`src/rtl/a_if_capture_fifo_if.sv`:
```
// ---------------------------------------------------------------------------
// a_if_capture_fifo_if
// Groups the capture FIFO's sample input and valid/ready output handshake.
//   in_en      sample strobe from the interface counter stage
//   in_data    8-bit value seen on the interface bus (a.w)
//   out_valid  head entry available
//   out_ready  consumer accepts the head entry
//   out_data   head entry value
//   out_wrap   head entry wrap tag
// The master modport is the surrounding environment (producer + consumer);
// the slave modport is the FIFO itself.
// ---------------------------------------------------------------------------
interface a_if_capture_fifo_if;
    logic       in_en;
    logic [7:0] in_data;
    logic       out_valid;
    logic       out_ready;
    logic [7:0] out_data;
    logic       out_wrap;

    modport master (
        output in_en,
        output in_data,
        output out_ready,
        input  out_valid,
        input  out_data,
        input  out_wrap
    );

    modport slave (
        input  in_en,
        input  in_data,
        input  out_ready,
        output out_valid,
        output out_data,
        output out_wrap
    );
endinterface

```
`src/rtl/a_if_capture_fifo.sv`:
```
// ---------------------------------------------------------------------------
// a_if_capture_fifo
// Samples the 8-bit interface bus value on in_en and buffers it in a small
// first-word-fall-through FIFO. Each entry carries a wrap tag that marks an
// 8-bit roll-over relative to the previous sample (e.g. 255 -> 0). Samples
// arriving while the FIFO is full (and not being popped) are dropped and set a
// sticky overflow flag; accepted wrap-tagged entries are counted, saturating.
// Ports:
//   clk       system clock, rising edge
//   rst_n     asynchronous active-low reset
//   bus       slave side of a_if_capture_fifo_if (sample in, valid/ready out)
//   clr_ovf   synchronous clear of the overflow flag
//   level     number of stored entries
//   overflow  sticky: a sample was dropped while full
//   wrap_cnt  accepted wrap-tagged entries, saturating at all-ones
// ---------------------------------------------------------------------------
module a_if_capture_fifo #(
    parameter int DEPTH  = 4,
    parameter int WCNT_W = 16
) (
    input  logic                   clk,
    input  logic                   rst_n,
    a_if_capture_fifo_if.slave     bus,
    input  logic                   clr_ovf,
    output logic [$clog2(DEPTH):0] level,
    output logic                   overflow,
    output logic [WCNT_W-1:0]      wrap_cnt
);

    localparam int AW = $clog2(DEPTH);
    localparam int LW = AW + 1;
    localparam logic [LW-1:0] FULL_LEVEL = LW'(DEPTH);

    logic [7:0]    mem_data [DEPTH];
    logic          mem_wrap [DEPTH];
    logic [AW-1:0] wr_ptr;
    logic [AW-1:0] rd_ptr;
    logic [AW-1:0] rd_ptr_nxt;
    logic [LW-1:0] level_nxt;
    logic          pop;
    logic          push;
    logic          drop;
    logic          wrap;
    logic          prev_vld;
    logic [7:0]    prev_data;
    logic [7:0]    head_data;
    logic          head_wrap;
    logic [7:0]    head_data_nxt;
    logic          head_wrap_nxt;

    assign bus.out_valid = (level != '0);
    assign bus.out_data  = head_data;
    assign bus.out_wrap  = head_wrap;

    // Handshake decode and next-state computation. A full FIFO still accepts
    // a sample when the head is being popped in the same cycle. The head
    // register is reloaded from whichever entry will be at the read pointer
    // after this edge; when that slot is the one being written right now
    // (FIFO empty, or emptying while pushing) the incoming sample is taken
    // directly, giving a registered output one cycle after the push. When
    // the FIFO goes empty the head register keeps its last value.
    always_comb begin
        pop        = bus.out_valid & bus.out_ready;
        push       = bus.in_en & ((level < FULL_LEVEL) | pop);
        drop       = bus.in_en & ~push;
        wrap       = prev_vld & (bus.in_data < prev_data);
        rd_ptr_nxt = pop ? rd_ptr + AW'(1) : rd_ptr;

        level_nxt = level;
        if (push && !pop) begin
            level_nxt = level + LW'(1);
        end else if (pop && !push) begin
            level_nxt = level - LW'(1);
        end

        head_data_nxt = head_data;
        head_wrap_nxt = head_wrap;
        if (level_nxt != '0) begin
            if (push && (rd_ptr_nxt == wr_ptr)) begin
                head_data_nxt = bus.in_data;
                head_wrap_nxt = wrap;
            end else begin
                head_data_nxt = mem_data[rd_ptr_nxt];
                head_wrap_nxt = mem_wrap[rd_ptr_nxt];
            end
        end
    end

    // Entry storage, written at the write pointer on every accepted sample.
    always_ff @(posedge clk or negedge rst_n) begin
        if (!rst_n) begin
            for (int i = 0; i < DEPTH; i++) begin
                mem_data[i] <= '0;
                mem_wrap[i] <= 1'b0;
            end
        end else if (push) begin
            mem_data[wr_ptr] <= bus.in_data;
            mem_wrap[wr_ptr] <= wrap;
        end
    end

    // Pointers, fill level and the registered head entry. Pointers are
    // exactly AW bits wide so they wrap naturally at DEPTH.
    always_ff @(posedge clk or negedge rst_n) begin
        if (!rst_n) begin
            wr_ptr    <= '0;
            rd_ptr    <= '0;
            level     <= '0;
            head_data <= '0;
            head_wrap <= 1'b0;
        end else begin
            if (push) begin
                wr_ptr <= wr_ptr + AW'(1);
            end
            rd_ptr    <= rd_ptr_nxt;
            level     <= level_nxt;
            head_data <= head_data_nxt;
            head_wrap <= head_wrap_nxt;
        end
    end

    // Previous-sample tracking for the wrap tag. It follows every sampled
    // value, including dropped ones, so the tag always compares against the
    // value that was actually on the bus last time.
    always_ff @(posedge clk or negedge rst_n) begin
        if (!rst_n) begin
            prev_vld  <= 1'b0;
            prev_data <= '0;
        end else if (bus.in_en) begin
            prev_vld  <= 1'b1;
            prev_data <= bus.in_data;
        end
    end

    // Status: overflow is sticky and a drop in the same cycle as a clear
    // leaves it set. wrap_cnt only counts entries that were stored and
    // stops at all-ones instead of rolling over.
    always_ff @(posedge clk or negedge rst_n) begin
        if (!rst_n) begin
            overflow <= 1'b0;
            wrap_cnt <= '0;
        end else begin
            if (drop) begin
                overflow <= 1'b1;
            end else if (clr_ovf) begin
                overflow <= 1'b0;
            end
            if (push && wrap && (wrap_cnt != '1)) begin
                wrap_cnt <= wrap_cnt + WCNT_W'(1);
            end
        end
    end

endmodule
```
`src/flat_wrapper.sv`:
```
// flat-port wrapper written by rule: the top's interface ports become plain ports
module a_if_capture_fifo_flat 
#(
    parameter int DEPTH  = 4,
    parameter int WCNT_W = 16
)
  (clk, rst_n, clr_ovf, level, overflow, wrap_cnt, bus_in_en, bus_in_data, bus_out_ready, bus_out_valid, bus_out_data, bus_out_wrap);
  a_if_capture_fifo_if bus_i ();
  input  logic clk;
  input  logic rst_n;
  input  logic clr_ovf;
  output logic [$clog2(DEPTH):0] level;
  output logic overflow;
  output logic [WCNT_W-1:0] wrap_cnt;
  input wire logic [$bits(bus_i.in_en)-1:0] bus_in_en;
  input wire logic [$bits(bus_i.in_data)-1:0] bus_in_data;
  input wire logic [$bits(bus_i.out_ready)-1:0] bus_out_ready;
  output wire logic [$bits(bus_i.out_valid)-1:0] bus_out_valid;
  output wire logic [$bits(bus_i.out_data)-1:0] bus_out_data;
  output wire logic [$bits(bus_i.out_wrap)-1:0] bus_out_wrap;
  assign bus_i.in_en = bus_in_en;
  assign bus_i.in_data = bus_in_data;
  assign bus_i.out_ready = bus_out_ready;
  assign bus_out_valid = bus_i.out_valid;
  assign bus_out_data = bus_i.out_data;
  assign bus_out_wrap = bus_i.out_wrap;
  a_if_capture_fifo #(.DEPTH(DEPTH), .WCNT_W(WCNT_W)) u_core (.clk(clk), .rst_n(rst_n), .bus(bus_i), .clr_ovf(clr_ovf), .level(level), .overflow(overflow), .wrap_cnt(wrap_cnt));
endmodule
```
`config.mk`:
```
export PLATFORM = ihp-sg13g2
export DESIGN_NAME = a_if_capture_fifo_flat
export DESIGN_NICKNAME = d
export VERILOG_FILES = /design/src/rtl/a_if_capture_fifo_if.sv /design/src/rtl/a_if_capture_fifo.sv /design/src/flat_wrapper.sv
export SDC_FILE = /design/constraint.sdc
export NUM_CORES = 1
export LEC_CHECK = 0
export ABC_AREA = 0
export BUFFER_PORTS_ARGS = -buffer_cell sg13g2_buf_2
export CORE_ASPECT_RATIO = 1.75
export CORE_MARGIN = 30
export CORE_UTILIZATION = 50
export DETAILED_ROUTE_END_ITERATION = 16
export HOLD_SLACK_MARGIN = 0.06
export PLACE_DENSITY = 0.71
export SYNTH_ARGS = -nofsm -noshare
export SYNTH_HDL_FRONTEND = slang
export SYNTH_SLANG_ARGS = --single-unit
```
`constraint.sdc`:
```
create_clock -name clk -period 2.4 [get_ports clk]
set_clock_uncertainty 0.15 [all_clocks]
set_input_delay 0.36 -clock clk [delete_from_list [all_inputs] [get_ports clk]]
set_output_delay 0.36 -clock clk [all_outputs]
set_load 0.01 [all_outputs]
```
==> results of run 1 <==
## cells in the mapped netlist, drive strengths merged (3+ instances only)
cell type / n / area share (%)
a221oi: 18 / 3.4
o21ai: 48 / 5.7
nor3: 21 / 2.7
nand3: 8 / 0.94
a22oi: 6 / 0.85
xor2: 8 / 1.5
and3: 3 / 0.50
and2: 5 / 0.59
xnor2: 8 / 1.5
nor4: 8 / 1.6
buf: 35 / 6.5
and4: 3 / 0.59
nand2: 36 / 3.6
a21oi: 17 / 2.3
nand4: 3 / 0.42
inv: 32 / 2.4
dfrbpq: 78 / 50
or2: 3 / 0.35
nor2b: 15 / 1.9
mux2: 46 / 11
nor2: 10 / 1.2
## worst reg2reg max path: stages (launching register included)
cell      delay, ns
dfrbpq_1       0.24
nor3_2         0.20
nor2_2         0.12
buf_1          0.14
buf_1          0.13
buf_1          0.16
a221oi_1       0.19
o21ai_1        0.09
o21ai_1        0.09
mux2_1         0.10
## through the flow
step	utilization (%)	instances	hold WS [ns]
floorplan	-	418	0.110
global placement	52.3	472	0.123
detailed placement	52.3	472	0.127
CTS	57.3	491	0.0956
global route	57.3	491	0.108
finish	57.3	491	0.113
## final cells by class
class | instances | area (µm²)
multi-input cells | 273 | 3190
clock inverters | 2 | 10.9
repair buffers | 89 | 724
clock buffers | 17 | 749
inverters | 32 | 187
fillers | 792 | 6460
flip-flops and latches | 78 | 3820
## power by group through the flow
stage               Clock, mW  Sequential, mW  Combinational, mW
floorplan                   0            2.61               1.04
global placement            0            2.67               1.26
detailed placement          0            2.68               1.29
CTS                      1.42            2.66               1.29
global route             1.48            2.70               1.44
finish                   1.40            2.66               1.28
## final timing paths
| kind | end | depth (start not counted) | slack, ns |
|---|---|---|---|
| worst min register to register | u_core.mem_wrap[2]$_DFFE_PN0P_ | 2 | 0.13 |
| worst max-delay path | u_core.bus.out_data[5]$_DFFE_PN0P_ | 9 | 0.68 |
| worst max register to register | u_core.bus.out_data[5]$_DFFE_PN0P_ | 9 | 0.68 |
| max in group asynchronous | u_core.bus.out_data[5]$_DFFE_PN0P_ | 3 | 1.39 |
| worst min-delay path | u_core.prev_data[1]$_DFFE_PN0P_ | 2 | 0.11 |
| min in group asynchronous | u_core.level[2]$_DFF_PN0_ | 1 | 0.14 |
## per-layer routing
| metal | part of all wire [%] | global-route usage [%] |
|---|---|---|
| Metal3 | 39 | 8.11 |
| Metal5 | 0 | 0 |
| Metal2 | 56 | 15.4 |
| Metal4 | 5.3 | 0.416 |
## state kept, by name, indices dropped and copies added (netlist names)
register,cells
u_core.level,3
u_core.mem_data,32
u_core.wrap_cnt,16
u_core.bus.out_data,8
u_core.bus.out_wrap,1
u_core.mem_wrap,4
u_core.overflow,1
u_core.rd_ptr,2
u_core.prev_data,8
u_core.wr_ptr,2
u_core.prev_vld,1
## cells by family (layout without fill, tap and decap cells)
group / Yosys count / after routing
simple gates: 120 / 120
flops: 78 / 78
xor+xnor: 16 / 16
mux: 46 / 46
compound gates: 91 / 91
buf+inv: 67 / 140
==> reports/qor.yml, run 1 <==
status: "finished with violations"
violations: "max-fanout violations"
drtIter0Drc: 155
synthDistinctLibCells: 38
synth_compound_area_share_pct: 12.5
critical-path-top-delay-family: "buffers and inverters"
synth_ff_type: "dfrbpq_1"
cp-start-kind: "register"
diodes: 0
ys_warn_count: 1
final.setup.tns_ns: 0
gp_congestion: 0.518
min_path_type: "in -> reg"
rows: 43
avgSynthCellArea_um2: 18.4
synth-seq-cells: 78
drt-vias-per-instance: 6.60
min_from: "bus_in_en"
layout_commonest_cell: "dfrbpq_1"
pre_cts_ws_ns: 0.479
clockBufferDepth: 2
antenna_found_initial: 0
initial_core_util_pct: 50.8
relSlewSlack_pct: 86.9
max_freq_ghz: 0.580
rsz0062_at_grt: "false"
crit_chain: "nor3_2, nor2_2, buf_1, buf_1, buf_1, a221oi_1, o21ai_1, o21ai_1, mux2_1"
synthSimpleGateAreaFrac_pct: 15.0
power_frac_clock_pct: 26.3
fanout_violations: 1
core_mm2: 0.0151
vias: 3243
yosysSeqAreaShare_pct: 49.7
crit_path_max_fanout: 8
route.metal4.wl_um: 733
taps: 0
muxShareOfSynthArea_pct: 10.9
drc_errors: 0
insertion_delay_ns: 0.30
pwr-share-comb_pct: 24.0
die_x_um: 154
max_cap_violations: 0
die_y_um: 224
dr.pass1.iters: 4
critPathSlowestCell: "dfrbpq_1"
clock-sinks: 78
grt_overflow_total: 0
path_class: "reg -> reg"
min_period_ns: 1.72
p_seq_share_pct: 49.7
p_switching_mw: 1.29
place_hpwl_mm: 10.9
syn-cell-area_mm2: 0.00769
p_leak_nw: 462
track_usage_pct: 5.76
critPathMostFrequentCell: "buf_1"
finalCritPeriodShare_pct: 71.9
power.internal_mw: 4.05
cp.buffers_inverters: 3
final_max_slew_viol_count: 0
syn2layout_area_growth_pct: 12.8
finalNetCount: 504
arrival_ns: 1.75
swShare_pct: 24.1
syn-num-nets: 431
cts_hold_buf: 0
setup_violations: 0
synth_comb_area_leader: "simple AND/OR/NAND/NOR gates"
p_per_area_mw_per_mm2: 616
drive_gt1_share_pct: 17.3
wl_metal2_mm: 7.75
root_buffer: "buf_8"
worst_slack_ns: 0.676
worstReg2RegStart: "u_core.level[1]$_DFF_PN0_"
crit_start: "u_core.level[1]$_DFF_PN0_"
grt_pass1_wl_mm: 22.2
boundaryPins: 43
hold_viol: 0
cts_tree: "done"
cts_setup_buffers: 0
max_stage_delay_ns: 0.24
end_kind: "register"
synthXorXnorAreaFrac_pct: 3.02
wl_metal3_mm: 5.44
ir_drop_mv: 5.17
grt_pass1_vias: 3302
layout_common_cells: "dfrbpq_1, o21ai_1, mux2_1, buf_1, buf_2"
power_mw: 5.34
die_area_mm2: 0.0345
postLayoutCellArea_mm2: 0.00868
drt_wl_total_mm: 13.9
io_buffer_count: 42
clk_pin_slew_ns: 0.03
synthCells: 418
grt_max_degree: 17
cts_buffers: 17
antenna_left: 0
placed_area_mm2: 0.00792
critPathRequiredTime_ns: 2.43
cts_resized: 0
wl_per_cell_um: 28.4
h-tree-depth: 4
max_slew.worst_pin.slew_ns: 0.328
Note: power is estimated with default switching activity, not from simulation.
==> run 2: changes to the inputs <==
--- a/config.mk
+++ b/config.mk
@@ -5,7 +5,7 @@
 export SDC_FILE = /design/constraint.sdc
 export NUM_CORES = 1
 export LEC_CHECK = 0
-export ABC_AREA = 0
+export ABC_AREA = 1
 export BUFFER_PORTS_ARGS = -buffer_cell sg13g2_buf_2
 export CORE_ASPECT_RATIO = 1.75
 export CORE_MARGIN = 30
==> constraint.sdc (replaced) <==
create_clock -name clk -period 1.7 [get_ports clk]
set_clock_uncertainty 0.15 [all_clocks]
set_input_delay 0.255 -clock clk [delete_from_list [all_inputs] [get_ports clk]]
set_output_delay 0.255 -clock clk [all_outputs]
set_load 0.01 [all_outputs]
==> reports/qor.yml, run 2 <==
p_per_area_mw_per_mm2: 870
grt_max_degree: 17
wl_per_cell_um: 24.5
setup_violations: 0
finalNetCount: 599
cp-start-kind: "register"
wl_metal3_mm: 5.41
drive_gt1_share_pct: 20.9
final_max_slew_viol_count: 0
reg.largest.list: "u_core.mem_data x32, u_core.wrap_cnt x16"
boundaryPins: 43
critPathSlowestCell: "dfrbpq_2"
hold_ws_ns: 0.0913
yosys.area.top_type_share_pct: 54.5
root_buffer: "buf_8"
min_path_type: "in -> reg"
die_y_um: 217
grt_overflow_total: 0
max_cap_violations: 0
ir_drop_mv: 11.8
grt_pass1_vias: 3435
taps: 0
final.setup.tns_ns: 0
yosys-top-cells-area: "dfrbpq_1, nand2_1, o21ai_1"
dr.pass1.iters: 4
rows: 41
min_period_ns: 1.62
insertion_delay_ns: 0.30
antenna_left: 0
cp.buffers_inverters: 2
max_slew.worst_pin.slew_ns: 0.260
drtIter0Drc: 172
status: "finished with violations"
power_mw: 7.86
path_class: "reg -> reg"
n_fill_cell: 698
syn-num-nets: 467
h-tree-depth: 4
synth_ff_type: "dfrbpq_1"
ys_warn_count: 1
drt_wl_total_mm: 14.7
p_leak_nw: 359
syn-cell-area_mm2: 0.00701
track_usage_pct: 6.28
yosysSeqAreaShare_pct: 54.5
arrival_ns: 1.65
place_hpwl_mm: 11.2
critical-path-top-delay-family: "simple AND/OR/NAND/NOR gates"
route.metal4.wl_um: 803
cts_tree: "done"
die_x_um: 150
layout_common_cells: "nand2_1, dfrbpq_1, buf_1"
core_mm2: 0.0138
avgSynthCellArea_um2: 15.4
clockBufferDepth: 2
fanout_violations: 1
synth-seq-cells: 78
crit_path_max_fanout: 6
hold_viol: 0
clk_pin_slew_ns: 0.03
max_freq_ghz: 0.617
diodes: 0
drc_errors: 0
initial_core_util_pct: 50.9
relSlewSlack_pct: 89.6
regMostFlops: "u_core.mem_data"
grt_pass1_wl_mm: 22.7
finalCritPeriodShare_pct: 95.3
clock-sinks: 78
antenna_found_initial: 0
gp_congestion: 0.505
layout_commonest_cell: "nand2_1"
synthDistinctLibCells: 21
die_area_mm2: 0.0324
synthCells: 454
end_kind: "register"
cts_buffers: 17
drt-vias-per-instance: 5.90
violations: "max-fanout violations"
largest_reg_flops: 32
syn2layout_area_growth_pct: 28.9
yosysMostFrequentCell: "nand2_1"
wl_metal2_mm: 8.46
synth_top_cell_by_area: "dfrbpq_1"
vias: 3534
critPathRequiredTime_ns: 1.73
max_stage_delay_ns: 0.19
synth_common_cells: "nand2_1, dfrbpq_1, o21ai_1, inv_1, nor2_1"
crit_chain: "nand2_2, nor3_2, nand4_1, nor3_2, nand3_1, nor3_2, nand3_1, buf_4, buf_2, nand3_1, nand2_2"
io_buffer_count: 42
==> run 2: changes by cell type after synthesis, sizes merged, moves of 7 or more <==
cell / previous run / this run
nor4: 8 / 0
inv: 32 / 47
nor2: 10 / 37
buf: 35 / 19
nand2: 36 / 107
a22oi: 6 / 14
a221oi: 18 / 0
nand2b: 2 / 9
nor3: 21 / 14
nor2b: 15 / 8
nand3: 8 / 25
o21ai: 48 / 58
mux2: 46 / 1
==> run 2: final cells by class <==
| class | instances | area (µm²) | share of cell area [%] |
|---|---|---|---|
| clock inverters | 2 | 10.9 | 0.121 |
| inverters | 47 | 261 | 2.89 |
| flip-flops and latches | 78 | 3830 | 42.4 |
| multi-input cells | 310 | 2830 | 31.3 |
| clock buffers | 30 | 844 | 9.34 |
| repair buffers | 132 | 1260 | 13.9 |
==> run 2: worst paths after layout <==
kind / endpoint / slack [ns] / cells after the start / startpoint
min reg2reg: u_core.mem_data[1]$_DFFE_PN0P_ / 0.14 / 2 / u_core.mem_data[1]$_DFFE_PN0P_
max reg2reg: u_core.wrap_cnt[5]$_DFFE_PN0P_ / 0.08 / 11 / u_core.wrap_cnt[1]$_DFFE_PN0P_
min in group asynchronous: u_core.wrap_cnt[6]$_DFFE_PN0P_ / 0.42 / 2 / rst_n
max in group asynchronous: u_core.wrap_cnt[2]$_DFFE_PN0P_ / 0.48 / 4 / rst_n
min: u_core.bus.out_data[0]$_DFFE_PN0P_ / 0.09 / 3 / bus_in_data[0]
max: u_core.wrap_cnt[5]$_DFFE_PN0P_ / 0.08 / 11 / u_core.wrap_cnt[1]$_DFFE_PN0P_
==> run 2: cell families (layout without fill, tap and decap cells) <==
logic type	after synthesis	in the layout	synth area share, %
AO/OA/AOI/OAI	95	95	12.7
AND/OR/NAND/NOR	202	202	24.0
XOR/XNOR	12	12	2.49
multiplexers	1	1	0.259
flip-flops	78	78	54.5
buffers and inverters	66	211	6.06
==> run 2: where the power goes <==
| part | switching (mW) | total [mW] | internal (mW) |
|---|---|---|---|
| Sequential | 0.207 | 3.59 | 3.39 |
| Combinational | 1.25 | 2.16 | 0.910 |
| Clock | 0.607 | 2.10 | 1.50 |
==> run 2: tightest hold or removal path, cell delays in order <==
cell and delay (ns):
buf_2 0.10, a22oi_1 0.08, a21oi_1 0.06
==> run 2: through the flow <==
step	worst slack (ns)	std cells	instance area [µm²]	utilization (%)
global route	-0.0154	599	9030	65.6
global placement	0.00933	548	7810	56.7
detailed placement	0.00555	548	7810	56.7
floorplan	-0.0698	454	7020	-
finish	0.0801	599	9030	65.6
CTS	0.00993	594	8890	64.6
==> run 2: routing by layer <==
| layer | vias up | global-route usage, % | part of all wire, % |
|---|---|---|---|
| Metal2 | 1619 | 17.4 | 58 |
| Metal4 | 2 | 0.232 | 5.5 |
| Metal3 | 91 | 8.33 | 37 |
| Metal1 | 1822 | - | - |
| Metal5 | - | 0 | 0.12 |
==> run 2: timing repair <==
item	in CTS	in global routing
setup endpoints to repair	0	25
setup buffers	0	8
hold buffers	14	0
endpoints found under the hold margin	18	0
resized for setup	0	27
==> run 3: changes to the inputs <==
==> constraint.sdc (replaced) <==
create_clock -name clk -period 1.9 [get_ports clk]
set_clock_uncertainty 0.15 [all_clocks]
set_input_delay 0.285 -clock clk [delete_from_list [all_inputs] [get_ports clk]]
set_output_delay 0.285 -clock clk [all_outputs]
set_load 0.01 [all_outputs]
==> reports/qor.yml, run 3 (synthesized netlist as in run 2, its figures left out) <==
status: "finished with violations"
violations: "max-fanout violations"
critPathMostFrequentCell: "nand2_1"
finalNetCount: 577
antenna_found_initial: 0
syn2layout_area_growth_pct: 23.1
relSlewSlack_pct: 86.4
track_usage_pct: 6.30
worst_slack_ns: 0.106
drt-vias-per-instance: 6.13
regMostFlops: "u_core.mem_data"
drt_wl_total_mm: 14.5
drive_gt1_share_pct: 17.7
core_mm2: 0.0138
wl_metal3_mm: 5.43
antenna_left: 0
clk_pin_slew_ns: 0.03
largest_reg_flops: 32
worstReg2RegStart: "u_core.level[0]$_DFF_PN0_"
clock-sinks: 78
die_x_um: 150
ir_drop_mv: 6.16
diodes: 0
boundaryPins: 43
grt_pass1_vias: 3423
max_cap_violations: 0
crit_chain: "dlygate4sd3_1, buf_2, inv_1, a22oi_1, nand2_1, nand2_1, nand2_1, nand2_1, nand2_1, nand2_1, nor2_2, buf_1, nand2_2, buf_4, nand2_1, nand2_1"
setup_violations: 0
postLayoutCellArea_mm2: 0.00863
place_hpwl_mm: 11.3
arrival_ns: 1.82
grt_pass1_wl_mm: 22.7
route.metal4.wl_um: 832
placed_area_mm2: 0.00766
critPathRequiredTime_ns: 1.92
p_leak_nw: 381
wl_per_cell_um: 25.8
rr_endpoint: "u_core.bus.out_wrap$_DFFE_PN0P_"
grt_overflow_total: 0
holdPathStages: 4
io_buffer_count: 42
final_max_slew_viol_count: 0
initial_core_util_pct: 50.9
final.setup.tns_ns: 0
min_from: "bus_out_ready"
cp-start-kind: "input pin"
fanout_violations: 1
taps: 0
root_buffer: "buf_8"
min_path_type: "in -> reg"
reg2reg_slack_ns: 0.17
rsz0062_at_grt: "false"
pre_cts_ws_ns: 0.123
dr.pass1.iters: 4
reg.largest.list: "u_core.mem_data x32, u_core.wrap_cnt x16"
drtIter0Drc: 207
rr_worst_depth: 12
p_per_area_mw_per_mm2: 783
grt_max_degree: 17
vias: 3460
min_period_ns: 1.79
gp_congestion: 0.516
critPathSlowestCell: "dlygate4sd3_1"
finalCritPeriodShare_pct: 94.4
hold_viol: 0
die_y_um: 217
clockBufferDepth: 2
layout_commonest_cell: "nand2_1"
cp.buffers_inverters: 5
max_slew.worst_pin.slew_ns: 0.342
insertion_delay_ns: 0.29
cts_buffers: 17
crit_path_max_fanout: 5
cts_tree: "done"
die_area_mm2: 0.0324
wl_metal2_mm: 8.28
power_mw: 6.75
h-tree-depth: 4
critical-path-top-delay-family: "buffers and inverters"
max_freq_ghz: 0.557
end_kind: "register"
min_to: "u_core.overflow$_DFFE_PN0P_"
drc_errors: 0
path_class: "in -> reg"
layout_common_cells: "nand2_1, dfrbpq_1, o21ai_1"
max_stage_delay_ns: 0.37
rows: 41
[run 3: changes by cell type in the layout (fill, tap and decap cells not counted), moves of 4 or more]
| cell | change |
|---|---|
| buf_1 | -24 |
| nor3_1 | +6 |
| nor3_2 | -6 |
| buf_2 | -5 |
| dfrbpq_1 | +4 |
| dfrbpq_2 | -4 |
[run 3: how the worst max path moves through the flow]
stage | depth (start not counted) | startpoint | to | slack (ns)
final | 16 | bus_in_data[3] | u_core.wrap_cnt[0]$_DFFE_PN0P_ | 0.11
after global routing | 13 | u_core.level[0]$_DFF_PN0_ | u_core.bus.out_wrap$_DFFE_PN0P_ | 0.005
after CTS | 15 | bus_in_data[3] | u_core.wrap_cnt[6]$_DFFE_PN0P_ | 0.11
after detailed placement | 16 | bus_in_data[1] | u_core.wrap_cnt[6]$_DFFE_PN0P_ | 0.12
after global placement | 16 | bus_in_data[1] | u_core.wrap_cnt[4]$_DFFE_PN0P_ | 0.17
after floorplan | 12 | u_core.wrap_cnt[0]$_DFFE_PN0P_ | u_core.wrap_cnt[4]$_DFFE_PN0P_ | 0.09
[run 3: cell type report]
cell class | count | area [µm²]
repair buffers | 110 | 1030
multi-input cells | 310 | 2770
flip-flops and latches | 78 | 3820
clock inverters | 2 | 10.9
clock buffers | 17 | 749
inverters | 47 | 256
fillers | 702 | 5130
[run 3: report_power, final]
| group | switching, mW | internal [mW] |
|---|---|---|
| Sequential | 0.224 | 3.02 |
| Combinational | 1.03 | 0.702 |
| Clock | 0.519 | 1.26 |
[run 3: metrics by stage]
| step | util (%) | hold WS (ns) | cells |
|---|---|---|---|
| floorplan | - | 0.116 | 454 |
| global placement | 55.7 | 0.128 | 531 |
| detailed placement | 55.7 | 0.132 | 531 |
| CTS | 62.4 | 0.0671 | 560 |
| global route | 62.7 | 0.0748 | 564 |
| finish | 62.7 | 0.0822 | 564 |
[run 3: worst register-to-register path, stage delays in order (launching register included)]
cell	delay, ns
dfrbpq_1	0.22
nor2_2	0.10
nand2_1	0.12
nand2_2	0.08
nand2b_1	0.07
nand2_1	0.08
buf_2	0.14
buf_2	0.14
mux2_1	0.18
a21oi_1	0.14
nand2_1	0.07
nand3_1	0.06
o21ai_1	0.05
[run 3: layer usage]
| layer | share of wire [%] | GRT usage [%] | vias to the layer above |
|---|---|---|---|
| Metal5 | 0 | 0 | - |
| Metal4 | 5.7 | 0.0545 | 0 |
| Metal3 | 37 | 8.39 | 101 |
| Metal2 | 57 | 17.7 | 1595 |
| Metal1 | - | - | 1764 |
[run 3: timing repair]
action | CTS | global route
hold endpoints to repair | 11 | 0
gates resized for setup | 0 | 2
setup buffers | 0 | 4
endpoints found under the setup margin | 0 | 14
hold buffers | 10 | 0
